--- config.mk ---
export PLATFORM = asap7
export DESIGN_NAME = icg_cell_flat
export DESIGN_NICKNAME = d
export VERILOG_FILES = /design/src/rtl/icg_cell_if.sv /design/src/rtl/icg_cell.sv /design/src/flat_wrapper.sv
export SDC_FILE = /design/constraint.sdc
export NUM_CORES = 1
export LEC_CHECK = 0
export BUFFER_PORTS_ARGS = -buffer_cell BUFx2_ASAP7_75t_R
export CAP_MARGIN = 25
export CORE_MARGIN = 3
export CORE_UTILIZATION = 58
export CORNER = BC
export DETAILED_ROUTE_END_ITERATION = 10
export GPL_TIMING_DRIVEN = 0
export HOLD_SLACK_MARGIN = 2.0
export PLACE_DENSITY = 0.89
export SYNTH_ARGS = -nofsm -noshare
export SYNTH_HDL_FRONTEND = slang
export SYNTH_SLANG_ARGS = --single-unit
--- constraint.sdc ---
# times in ps, capacitances in fF
create_clock -name clk -period 360 [get_ports clk]
set_clock_uncertainty 15 [all_clocks]
set_input_delay 18 -clock clk [delete_from_list [all_inputs] [get_ports clk]]
set_output_delay 18 -clock clk [all_outputs]
set_load 5 [all_outputs]
--- src/rtl/icg_cell_if.sv ---
// Bundle of enable/control inputs and gated-clock/statistics outputs for an icg_cell bank.
interface icg_cell_if #(
    parameter int unsigned NUM_GATES = 1,
    parameter int unsigned CNT_W     = 16
);
    logic [NUM_GATES-1:0]       en;
    logic                       tst_en;
    logic                       cnt_clr;
    logic [NUM_GATES-1:0]       clkg;
    logic [NUM_GATES-1:0]       en_lat;
    logic [NUM_GATES*CNT_W-1:0] gated_cnt;

    modport master (
        output en, tst_en, cnt_clr,
        input  clkg, en_lat, gated_cnt
    );

    modport slave (
        input  en, tst_en, cnt_clr,
        output clkg, en_lat, gated_cnt
    );
endinterface

--- src/rtl/icg_cell.sv ---
// Bank of latch-based clock gates with test bypass, reset force-on, optional
// post-enable hold and saturating per-channel gated-edge counters.
module icg_cell #(
    parameter int unsigned NUM_GATES   = 1,
    parameter int unsigned HOLD_CYCLES = 0,
    parameter int unsigned CNT_W       = 16
) (
    input  logic        clk,
    input  logic        rst,
    icg_cell_if.slave   bus
);

    localparam int unsigned HOLD_W = 8;

    logic [NUM_GATES-1:0] hold_act;
    logic [NUM_GATES-1:0] en_eff;
    logic [NUM_GATES-1:0] en_lat;

    logic [CNT_W-1:0] cnt_q [NUM_GATES];
    logic [CNT_W-1:0] cnt_d [NUM_GATES];

    // Hold keeps a gate open for HOLD_CYCLES edges after its enable falls
    if (HOLD_CYCLES > 0) begin : g_hold
        logic [HOLD_W-1:0] hold_cnt_q [NUM_GATES];
        logic [HOLD_W-1:0] hold_cnt_d [NUM_GATES];

        always_comb begin
            for (int unsigned i = 0; i < NUM_GATES; i++) begin
                hold_cnt_d[i] = hold_cnt_q[i];
                hold_act[i]   = (hold_cnt_q[i] != '0);
                if (bus.en[i]) begin
                    hold_cnt_d[i] = HOLD_W'(HOLD_CYCLES);
                end else if (hold_cnt_q[i] != '0) begin
                    hold_cnt_d[i] = hold_cnt_q[i] - HOLD_W'(1);
                end
            end
        end

        always_ff @(posedge clk) begin
            for (int unsigned i = 0; i < NUM_GATES; i++) begin
                if (rst) begin
                    hold_cnt_q[i] <= '0;
                end else begin
                    hold_cnt_q[i] <= hold_cnt_d[i];
                end
            end
        end
    end else begin : g_no_hold
        assign hold_act = '0;
    end

    assign en_eff = bus.en | {NUM_GATES{bus.tst_en | rst}} | hold_act;

    // Transparent in the low phase so the high pulse can never be cut short
    always_latch begin
        if (!clk) begin
            en_lat <= en_eff;
        end
    end

    assign bus.en_lat = en_lat;
    assign bus.clkg   = {NUM_GATES{clk}} & en_lat;

    // Count edges where the gate was closed; clear wins over increment
    always_comb begin
        for (int unsigned i = 0; i < NUM_GATES; i++) begin
            cnt_d[i] = cnt_q[i];
            if (bus.cnt_clr) begin
                cnt_d[i] = '0;
            end else if (!en_lat[i] && (cnt_q[i] != '1)) begin
                cnt_d[i] = cnt_q[i] + CNT_W'(1);
            end
        end
    end

    always_ff @(posedge clk) begin
        for (int unsigned i = 0; i < NUM_GATES; i++) begin
            if (rst) begin
                cnt_q[i] <= '0;
            end else begin
                cnt_q[i] <= cnt_d[i];
            end
        end
    end

    for (genvar g = 0; g < NUM_GATES; g++) begin : g_cnt_out
        assign bus.gated_cnt[g*CNT_W +: CNT_W] = cnt_q[g];
    end

endmodule

--- src/flat_wrapper.sv ---
// flat-port wrapper written by rule: the top's interface ports become plain ports
module icg_cell_flat 
#(
    parameter int unsigned NUM_GATES   = 1,
    parameter int unsigned HOLD_CYCLES = 0,
    parameter int unsigned CNT_W       = 16
)
  (clk, rst, bus_en, bus_tst_en, bus_cnt_clr, bus_clkg, bus_en_lat, bus_gated_cnt);
  icg_cell_if #(.NUM_GATES(NUM_GATES), .CNT_W(CNT_W)) bus_i ();
  input  logic clk;
  input  logic rst;
  input wire logic [$bits(bus_i.en)-1:0] bus_en;
  input wire logic [$bits(bus_i.tst_en)-1:0] bus_tst_en;
  input wire logic [$bits(bus_i.cnt_clr)-1:0] bus_cnt_clr;
  output wire logic [$bits(bus_i.clkg)-1:0] bus_clkg;
  output wire logic [$bits(bus_i.en_lat)-1:0] bus_en_lat;
  output wire logic [$bits(bus_i.gated_cnt)-1:0] bus_gated_cnt;
  assign bus_i.en = bus_en;
  assign bus_i.tst_en = bus_tst_en;
  assign bus_i.cnt_clr = bus_cnt_clr;
  assign bus_clkg = bus_i.clkg;
  assign bus_en_lat = bus_i.en_lat;
  assign bus_gated_cnt = bus_i.gated_cnt;
  icg_cell #(.NUM_GATES(NUM_GATES), .HOLD_CYCLES(HOLD_CYCLES), .CNT_W(CNT_W)) u_core (.clk(clk), .rst(rst), .bus(bus_i));
endmodule
==> results of run 1 <==
[flip-flops by register name, summed over array words and instances, names as in the netlist]
signal / cells
u_core.cnt_q: 16
u_core.bus.en_lat: 1
[kinds of logic after synthesis]
group / after synthesis / share of synthesized area (%)
flip-flops: 16 / 34.2
AO/OA/AOI/OAI: 18 / 14.5
AND/OR/NAND/NOR: 53 / 37.1
latches: 1 / 1.60
buffers and inverters: 28 / 12.6
[cells in the mapped netlist]
master | n | area share (%)
OR3x1 | 7 | 4.5
AND4x1 | 2 | 1.5
NOR3x1 | 3 | 3.5
NAND2x1 | 10 | 6.4
OR4x1 | 8 | 6.0
AO221x1 | 1 | 1.1
DFFHQNx1 | 16 | 34
AO31x2 | 1 | 1.7
OR2x2 | 3 | 1.9
BUFx2 | 2 | 1.1
BUFx6f | 3 | 3.2
NOR2x1 | 7 | 4.5
INVx1 | 20 | 6.4
OA211x2 | 3 | 2.6
AND3x2 | 2 | 1.5
OR5x1 | 1 | 0.85
AND2x2 | 3 | 1.9
OAI21x1 | 3 | 2.6
BUFx3 | 3 | 1.9
AND3x1 | 7 | 4.5
AOI21x1 | 1 | 0.85
AO21x1 | 9 | 5.8
DLLx1 | 1 | 1.6
[per-stage QoR]
| step | TNS [ps] | cell area (sq um) | hold WS (ps) |
|---|---|---|---|
| after global routing | 0 | 17.7 | 8.20 |
| after global placement | -33.9 | 16.3 | 24.3 |
| final | 0 | 17.7 | 8.78 |
| after floorplan | -56.6 | 13.7 | 11.0 |
| after CTS | 0 | 17.4 | 6.90 |
| after detailed placement | -37.0 | 16.3 | 24.5 |
[worst reg2reg max path, delay by kind of cell (launching register included)]
kind                   cells  stage delay (ps)
buffers and inverters      1               16
AND/OR/NAND/NOR            3               80
latches                    1               46
AO/OA/AOI/OAI              1                9
[worst min path at each step]
stage | slack [ps] | endpoint | startpoint
2_1_floorplan | 11 | u_core.cnt_q[0][15]$_SDFFE_PP0P_ | bus_cnt_clr
3_5_place_dp | 25 | u_core.cnt_q[0][15]$_SDFFE_PP0P_ | u_core.cnt_q[0][15]$_SDFFE_PP0P_
6_report | 9 | u_core.bus.en_lat$_DLATCH_N_ | bus_tst_en
3_3_place_gp | 24 | u_core.cnt_q[0][15]$_SDFFE_PP0P_ | u_core.cnt_q[0][15]$_SDFFE_PP0P_
4_1_cts | 7 | u_core.bus.en_lat$_DLATCH_N_ | bus_tst_en
5_1_grt | 8 | u_core.bus.en_lat$_DLATCH_N_ | bus_tst_en
[per-layer routing]
layer / up-vias / wire, microns
M1: 469 / -
M2: 590 / 117
M3: 74 / 146
M4: 10 / 41
M5: 0 / 11
M6: 0 / 0
M7: - / 0
[power groups by stage]
stage | clock network (mW) | registers, mW | logic, mW
after global routing | 0.0704 | 0.0701 | 0.00748
after detailed placement | 0.0151 | 0.0726 | 0.00530
final | 0.0673 | 0.0701 | 0.00719
after CTS | 0.0676 | 0.0702 | 0.00624
after floorplan | 0.0110 | 0.0729 | 0.00307
after global placement | 0.0151 | 0.0726 | 0.00523
[final cells by class]
cell class,count,area (sq um),area share (%)
Buffer,6,0.612,3.45
Clock buffer,8,0.583,3.29
Inverter,20,0.875,4.93
Multi-Input combinational cell,71,7.04,39.7
Sequential cell,17,4.91,27.7
Tap cell,34,0.991,5.59
Timing Repair Buffer,36,2.71,15.3
[timing repair]
action	in CTS	in global routing
pin swaps	0	2
endpoints found under the setup margin	3	4
cloned	0	0
hold buffers	9	0
endpoints found under the hold margin	7	0
setup buffers	1	5
gates resized for setup	1	0
==> flow_metrics.py, run 1 <==
metrics = {
    "run_status": {
        "run_status": "finished, final reports clean",
    },
    "placement": {
        "io_buffers": 22,
        "place_inst": 172,
        "dpl.hpwl_microns": 235,
        "place_congestion": 0.477,
        "place_ws_ps": -12.4,
    },
    "route": {
        "wire_per_inst_microns": 1.65,
        "first_iter_violations": 38,
        "dr.pass1.iters": 2,
        "drcViolationCount": 0,
        "ant_nets": 0,
        "wl_microns": 316,
        "vias_per_cell": 5.95,
        "via_count": 1143,
    },
    "sta": {
        "setup_viol_count_final": 0,
        "finalHoldViolations": 0,
        "timing.slew.headroom_pct": 86.7,
        "worst_slew_pin_slew_ps": 42.6,
        "finalMaxSlewViolations": 0,
        "rsz0062_at_grt": "false",
        "finalWorstSetupSlack_ps": 5.49,
    },
    "power": {
        "p_switching_uw": 38.7,
        "p_sw_share_pct": 26.8,
        "combPwrFrac_pct": 5.0,
        "seqPwrFrac_pct": 48.5,
        "p_per_area_mw_per_mm2": 8150,
        "total_power_uw": 145,
        "intPower_uw": 106,
        "peakVddDrop_v": 0.00378,
        "leakagePower_nw": 12.2,
        "clock_power_share_pct": 46.6,
    },
    "critical_path": {
        "worstPathCellList": "BUFx3 -> AND2x2 -> BUFx2",
        "worstPathMaxFanout": 8,
        "r2r-end": "u_core.cnt_q[0][13]$_SDFFE_PP0P_",
        "cpPeakStageDelay_ps": 46,
        "timing.reg2reg.setup_slack_ps": 8,
        "crit_path_start_kind": "latch",
        "crit_cells": 3,
        "worst-endpoint-required_ps": 327,
        "slowest_stage": "DLLx3",
        "r2r_cells": 5,
        "setup.worst_path.start": "u_core.bus.en_lat$_DLATCH_N_",
        "critPathTopFamily": "latches",
        "end_kind": "output pin",
        "cp.arrival_ps": 322,
        "timing.rr.start": "u_core.bus.en_lat$_DLATCH_N_",
        "crit_type": "latch2out",
        "crit_buf_inv": 2,
        "cp-endpoint": "bus_clkg",
    },
    "finish": {
        "area_delta_synth_final_pct": 29.9,
        "final_common_cell": "BUFx2",
        "final_cell_mix": "BUFx2, INVx1, DFFHQNx1",
        "fin_nets": 164,
        "utilization_pct": 80.4,
        "antenna_cells": 0,
        "stdcell_count": 192,
        "drive_above_1_share_pct": 39.9,
        "fill_cells": 117,
    },
    "synth": {
        "syn_nets": 121,
        "ys_seq_elements": 17,
        "yosysWarnings": 1,
        "syn_area_sq_um": 13.6,
        "synthDistinctLibCells": 23,
        "syn_avg_cell_area_sq_um": 0.118,
        "syn_inst": 116,
    },
    "flow_run": {
        "max_cap_violations": 0,
    },
    "grt": {
        "grt_max_degree": 11,
        "grt_usage_pct": 3.12,
        "grt-ovfl-total": 0,
        "busiest_layer": "M2",
        "m3_usage_pct": 6.03,
        "grt_pass1_wl_microns": 490,
        "grt_use_m2_pct": 6.03,
        "grtUsagem4_pct": 2.25,
        "grt_pass1_vias": 1026,
    },
    "floorplanning": {
        "core_sq_um": 22.1,
        "initial_core_util_pct": 61.9,
        "die_h_microns": 10.9,
        "ios": 23,
        "rows": 17,
        "dieWidth_microns": 10.9,
        "die_area_sq_um": 118,
    },
    "clocking": {
        "clk_pin_slew_ps": 23,
        "cts_tree": "done",
        "clock_latency_ps": 45,
    },
    "min_path": {
        "hold_path.class": "in2latch",
        "holdPathStages": 4,
    },
}
Power figures use the tool's default switching activity.
==> run 2: changes to the inputs <==
==> constraint.sdc (replaced) <==
# times in ps, capacitances in fF
create_clock -name clk -period 450 [get_ports clk]
set_clock_uncertainty 15 [all_clocks]
set_input_delay 22.5 -clock clk [delete_from_list [all_inputs] [get_ports clk]]
set_output_delay 22.5 -clock clk [all_outputs]
set_load 5 [all_outputs]
==> flow_metrics.py, run 2 (same netlist as run 1, synthesis figures left out) <==
metrics = {
    "run_status": {
        "run_status": "finished, final reports clean",
    },
    "placement": {
        "place_congestion": 0.475,
        "io_buffers": 22,
        "dpl.hpwl_microns": 233,
    },
    "min_path": {
        "min_to": "u_core.bus.en_lat$_DLATCH_N_",
        "hold_start": "bus_tst_en",
        "hold_path.class": "in2latch",
        "holdPathStages": 4,
    },
    "finish": {
        "largest_register_ffs": 16,
        "final_common_cell": "BUFx2",
        "top_regs": "u_core.cnt_q x16, u_core.bus.en_lat x1",
        "area_delta_synth_final_pct": 28.7,
        "multi_input_area_sq_um": 7.04,
        "seqCellArea_sq_um": 4.88,
        "fin_nets": 160,
        "drive_above_1_share_pct": 37.7,
        "largest-register": "u_core.cnt_q",
        "final_cell_mix": "BUFx2, INVx1, DFFHQNx1",
        "fill_cells": 111,
        "antenna_cells": 0,
    },
    "grt": {
        "grt-ovfl-total": 0,
        "grt_pass1_vias": 1030,
        "grt_usage_pct": 3.01,
        "grt_pass1_wl_microns": 463,
        "grt_max_degree": 11,
    },
    "power": {
        "p_switching_uw": 31.9,
        "combPwrFrac_pct": 4.5,
        "peakVddDrop_v": 0.00379,
        "seqPwrFrac_pct": 43.4,
        "total_power_uw": 128,
        "p_sw_share_pct": 24.9,
        "leakagePower_nw": 11.9,
        "p_per_area_mw_per_mm2": 7310,
        "clock_power_share_pct": 52.1,
        "intPower_uw": 96.5,
    },
    "critical_path": {
        "crit_type": "latch2reg",
        "worstPathMaxFanout": 9,
        "cpPeakStageDelay_ps": 38,
        "r2r_cells": 7,
        "slowest_stage": "DLLx1",
        "end_kind": "flop",
        "worst-endpoint-required_ps": 473,
        "timing.reg2reg.setup_slack_ps": 25,
        "cp.arrival_ps": 448,
        "r2r-end": "u_core.cnt_q[0][13]$_SDFFE_PP0P_",
        "crit_path_start_kind": "latch",
        "critPathTopFamily": "simple AND/OR/NAND/NOR gates",
        "cpMostUsedCell": "BUFx6f",
        "timing.rr.start": "u_core.bus.en_lat$_DLATCH_N_",
        "crit_buf_inv": 3,
        "worstPathCellList": "BUFx6f -> OR5x1 -> BUFx3 -> OR3x1 -> BUFx6f -> OAI21x1 -> AND3x2",
    },
    "floorplanning": {
        "dieWidth_microns": 10.9,
        "die_area_sq_um": 118,
        "core_sq_um": 22.1,
        "initial_core_util_pct": 61.9,
        "ios": 23,
        "rows": 17,
        "die_h_microns": 10.9,
    },
    "sta": {
        "finalMaxSlewViolations": 0,
        "fin_tns_setup_ps": 0,
        "worst_slew_pin_slew_ps": 41.9,
        "timing.slew.headroom_pct": 86.9,
        "fin_hold_ws_ps": 10.8,
        "finalHoldViolations": 0,
        "setup_viol_count_final": 0,
        "rsz0062_at_grt": "false",
    },
    "route": {
        "ant_nets": 0,
        "drcViolationCount": 0,
        "wl_microns": 293,
        "dr.pass1.iters": 4,
        "first_iter_violations": 17,
        "vias_per_cell": 5.85,
        "via_count": 1100,
        "wire_per_inst_microns": 1.56,
    },
    "clocking": {
        "cts_tree": "done",
        "cts-resized-gates": 0,
        "clock_latency_ps": 46,
        "postCtsSetupBuffers": 0,
        "clk_pin_slew_ps": 23,
    },
    "flow_run": {
        "max_cap_violations": 0,
    },
}
## run 2: what timing repair did
item / CTS / global route
endpoints found under the hold margin: 5 / 0
hold buffers: 9 / 0
endpoints found under the setup margin: 0 / 0
## run 2: routing by layer
metal,GRT usage (%),up-vias,wire [microns]
M1,-,461,-
M7,0,-,0
M4,2.58,18,46
M2,5.49,555,100
M3,5.63,66,134
M6,0,0,0
M5,1.07,0,11
## run 2: area by class of cell
class | count | share of cell area, %
multi-input combinational | 71 | 40.1
tap | 34 | 5.64
inverter | 20 | 4.98
clock buffer | 8 | 4.23
timing repair buffer | 30 | 12.4
sequential | 17 | 27.8
buffer | 8 | 4.81
## run 2: power groups by stage
| stage | sequential (mW) | clock (mW) | combinational [mW] |
|---|---|---|---|
| after floorplan | 0.0583 | 0.00878 | 0.00246 |
| after global placement | 0.0581 | 0.0121 | 0.00419 |
| after detailed placement | 0.0581 | 0.0121 | 0.00424 |
| after CTS | 0.0557 | 0.0675 | 0.00567 |
| after global routing | 0.0558 | 0.0698 | 0.00598 |
| final | 0.0557 | 0.0670 | 0.00575 |
## run 2: worst register-to-register path, stage by stage (launching register included)
cell	delay, ps
DLLx1	38
BUFx6f	17
OR5x1	33
BUFx3	19
OR3x1	24
BUFx6f	16
OAI21x1	10
AND3x2	20
## run 2: worst max path at each step
stage	startpoint	to	slack, ps	cells after the start
4_1_cts	u_core.bus.en_lat$_DLATCH_N_	u_core.cnt_q[0][13]$_SDFFE_PP0P_	25	7
3_5_place_dp	u_core.bus.en_lat$_DLATCH_N_	u_core.cnt_q[0][13]$_SDFFE_PP0P_	24	7
6_report	u_core.bus.en_lat$_DLATCH_N_	u_core.cnt_q[0][13]$_SDFFE_PP0P_	25	7
3_3_place_gp	u_core.bus.en_lat$_DLATCH_N_	u_core.cnt_q[0][13]$_SDFFE_PP0P_	25	7
2_1_floorplan	u_core.bus.en_lat$_DLATCH_N_	u_core.cnt_q[0][13]$_SDFFE_PP0P_	13	7
5_1_grt	u_core.bus.en_lat$_DLATCH_N_	u_core.cnt_q[0][14]$_SDFFE_PP0P_	21	7
## run 2: metrics by stage
| stage | setup slack [ps] | util, % | instances | instance area [sq um] |
|---|---|---|---|---|
| 6_report | 24.9 | 79.6 | 188 | 17.6 |
| 5_1_grt | 20.5 | 79.6 | 188 | 17.6 |
| 4_1_cts | 25.1 | 79.6 | 188 | 17.6 |
| 3_5_place_dp | 24.3 | 73.6 | 172 | 16.2 |
| 3_3_place_gp | 24.7 | 73.6 | 172 | 16.2 |
| 2_1_floorplan | 12.5 | - | 116 | 13.6 |
==> run 3: changes to the inputs <==
--- a/config.mk
+++ b/config.mk
@@ -5,15 +5,15 @@
 export SDC_FILE = /design/constraint.sdc
 export NUM_CORES = 1
 export LEC_CHECK = 0
-export BUFFER_PORTS_ARGS = -buffer_cell BUFx2_ASAP7_75t_R
 export CAP_MARGIN = 25
 export CORE_MARGIN = 3
-export CORE_UTILIZATION = 58
+export CORE_UTILIZATION = 60
 export CORNER = BC
 export DETAILED_ROUTE_END_ITERATION = 10
+export DONT_BUFFER_PORTS = 1
 export GPL_TIMING_DRIVEN = 0
 export HOLD_SLACK_MARGIN = 2.0
-export PLACE_DENSITY = 0.89
+export PLACE_DENSITY = 0.82
 export SYNTH_ARGS = -nofsm -noshare
 export SYNTH_HDL_FRONTEND = slang
 export SYNTH_SLANG_ARGS = --single-unit
==> constraint.sdc (replaced) <==
# times in ps, capacitances in fF
create_clock -name clk -period 450 [get_ports clk]
set_clock_uncertainty 15 [all_clocks]
set_input_delay 90 -clock clk [delete_from_list [all_inputs] [get_ports clk]]
set_output_delay 90 -clock clk [all_outputs]
set_load 5 [all_outputs]
==> flow_metrics.py, run 3 (same netlist as run 1, synthesis figures left out) <==
metrics = {
    "run_status": {
        "violations": "setup timing",
        "run_status": "finished with violations",
    },
    "route": {
        "via_count": 1010,
        "vias_per_cell": 6.39,
        "drcViolationCount": 0,
        "ant_nets": 0,
        "wire_per_inst_microns": 1.80,
        "first_iter_violations": 32,
        "dr.pass1.iters": 4,
        "wl_microns": 285,
    },
    "sta": {
        "fin_hold_ws_ps": 25.0,
        "finalMaxSlewViolations": 0,
        "finalWorstSetupSlack_ps": -5.47,
        "timing.slew.headroom_pct": 84.7,
        "rsz0062_at_grt": "true",
        "finalHoldViolations": 0,
        "worst_slew_pin_slew_ps": 48.8,
        "setup_viol_count_final": 2,
    },
    "finish": {
        "area_delta_synth_final_pct": 13.0,
        "fin_nets": 132,
        "final_cell_mix": "INVx1, DFFHQNx1, NAND2x1",
        "fill_cells": 118,
        "stdcell_count": 158,
        "seqCellArea_sq_um": 4.90,
        "largest-register": "u_core.cnt_q",
        "largest_register_ffs": 16,
        "drive_above_1_share_pct": 24.6,
        "utilization_pct": 76.0,
        "antenna_cells": 0,
        "final_common_cell": "INVx1",
        "top_regs": "u_core.cnt_q x16, u_core.bus.en_lat x1",
        "multi_input_area_sq_um": 7.10,
    },
    "floorplanning": {
        "initial_core_util_pct": 67.2,
        "die_h_microns": 10.8,
        "ios": 23,
        "die_area_sq_um": 116,
        "core_sq_um": 20.3,
        "dieWidth_microns": 10.8,
        "rows": 16,
    },
    "clocking": {
        "cts_tree": "done",
        "clock_latency_ps": 46,
        "clk_pin_slew_ps": 21,
        "cts_hold_buffers": 0,
    },
    "flow_run": {
        "max_cap_violations": 0,
    },
    "min_path": {
        "holdPathStages": 1,
        "min_to": "u_core.cnt_q[0][15]$_SDFFE_PP0P_",
        "hold_path.class": "reg2reg",
        "hold_start": "u_core.cnt_q[0][15]$_SDFFE_PP0P_",
    },
    "critical_path": {
        "r2r-end": "u_core.cnt_q[0][13]$_SDFFE_PP0P_",
        "cpPeakStageDelay_ps": 45,
        "worstPathMaxFanout": 2,
        "timing.rr.start": "u_core.bus.en_lat$_DLATCH_N_",
        "worstPathCellList": "BUFx6f -> AND2x4",
        "crit_type": "latch2out",
        "cp.arrival_ps": 350,
        "timing.reg2reg.setup_slack_ps": 1,
        "crit_path_start_kind": "latch",
        "slowest_stage": "DLLx2",
        "end_kind": "output pin",
        "r2r_cells": 8,
        "worst-endpoint-required_ps": 345,
    },
    "placement": {
        "dpl.hpwl_microns": 224,
        "place_ws_ps": 4.63,
        "place_congestion": 0.504,
        "place_inst": 148,
        "io_buffers": 0,
    },
    "power": {
        "intPower_uw": 82.6,
        "clock_power_share_pct": 47.9,
        "p_sw_share_pct": 27.2,
        "p_switching_uw": 30.8,
        "total_power_uw": 113,
        "leakagePower_nw": 10.4,
        "peakVddDrop_v": 0.00244,
        "combPwrFrac_pct": 2.7,
        "seqPwrFrac_pct": 49.4,
        "p_per_area_mw_per_mm2": 7350,
    },
    "grt": {
        "grt_max_degree": 11,
        "grt_pass1_wl_microns": 424,
        "grt_pass1_vias": 945,
        "grt-ovfl-total": 0,
        "grt_usage_pct": 3.03,
    },
}
-- run 3: worst max-delay path by stage --
stage                                 startpoint                               end  slack [ps]
CTS                 u_core.bus.en_lat$_DLATCH_N_                          bus_clkg          -6
floorplan           u_core.bus.en_lat$_DLATCH_N_  u_core.cnt_q[0][13]$_SDFFE_PP0P_          13
global placement    u_core.bus.en_lat$_DLATCH_N_  u_core.cnt_q[0][13]$_SDFFE_PP0P_           7
global route        u_core.bus.en_lat$_DLATCH_N_                          bus_clkg          -9
detailed placement  u_core.bus.en_lat$_DLATCH_N_  u_core.cnt_q[0][13]$_SDFFE_PP0P_           5
finish              u_core.bus.en_lat$_DLATCH_N_                          bus_clkg          -5
-- run 3: per-layer routing --
metal  part of all wire [%]  GRT usage (%)  routed length, microns  vias up
M2                       34           5.12                      96      534
M5                      4.2           1.46                      12        0
M6                        0              0                       0        0
M7                        0              0                       0        -
M1                        -              -                       -      405
M4                       19           3.54                      54       15
M3                       43           5.08                     122       56
-- run 3: power by group through the flow --
| stage | Combinational [mW] | Sequential [mW] | Clock (mW) |
|---|---|---|---|
| floorplan | 0.00246 | 0.0583 | 0.00878 |
| global placement | 0.00279 | 0.0583 | 0.00878 |
| detailed placement | 0.00279 | 0.0583 | 0.00878 |
| CTS | 0.00302 | 0.0561 | 0.0542 |
| global route | 0.00314 | 0.0561 | 0.0566 |
| finish | 0.00305 | 0.0561 | 0.0543 |
-- run 3: repair_timing --
action                                  in CTS  in global routing
gates resized for setup                      2                  0
setup buffers                                1                  2
endpoints found under the setup margin       2                  5
gates cloned                                 0                  0
-- run 3: layout make-up --
class / count / area share [%]
clock buffers: 7 / 3.31
repair buffers: 3 / 1.70
well taps: 32 / 6.05
flip-flops and latches: 17 / 31.8
inverters: 20 / 5.67
multi-input cells: 71 / 46.0
plain buffers: 8 / 5.48
-- run 3: stage by stage --
stage,setup TNS [ps],cell area [sq um]
floorplan,0,13.6
global placement,0,14.6
detailed placement,0,14.6
CTS,-7.17,15.3
global route,-11.4,15.4
finish,-5.47,15.4
-- run 3: critical path, delay by kind of cell, from the launching register on --
| family | cells | cell delay (ps) |
|---|---|---|
| and+or+nand+nor | 1 | 16 |
| buffers and inverters | 1 | 17 |
| latches | 1 | 45 |
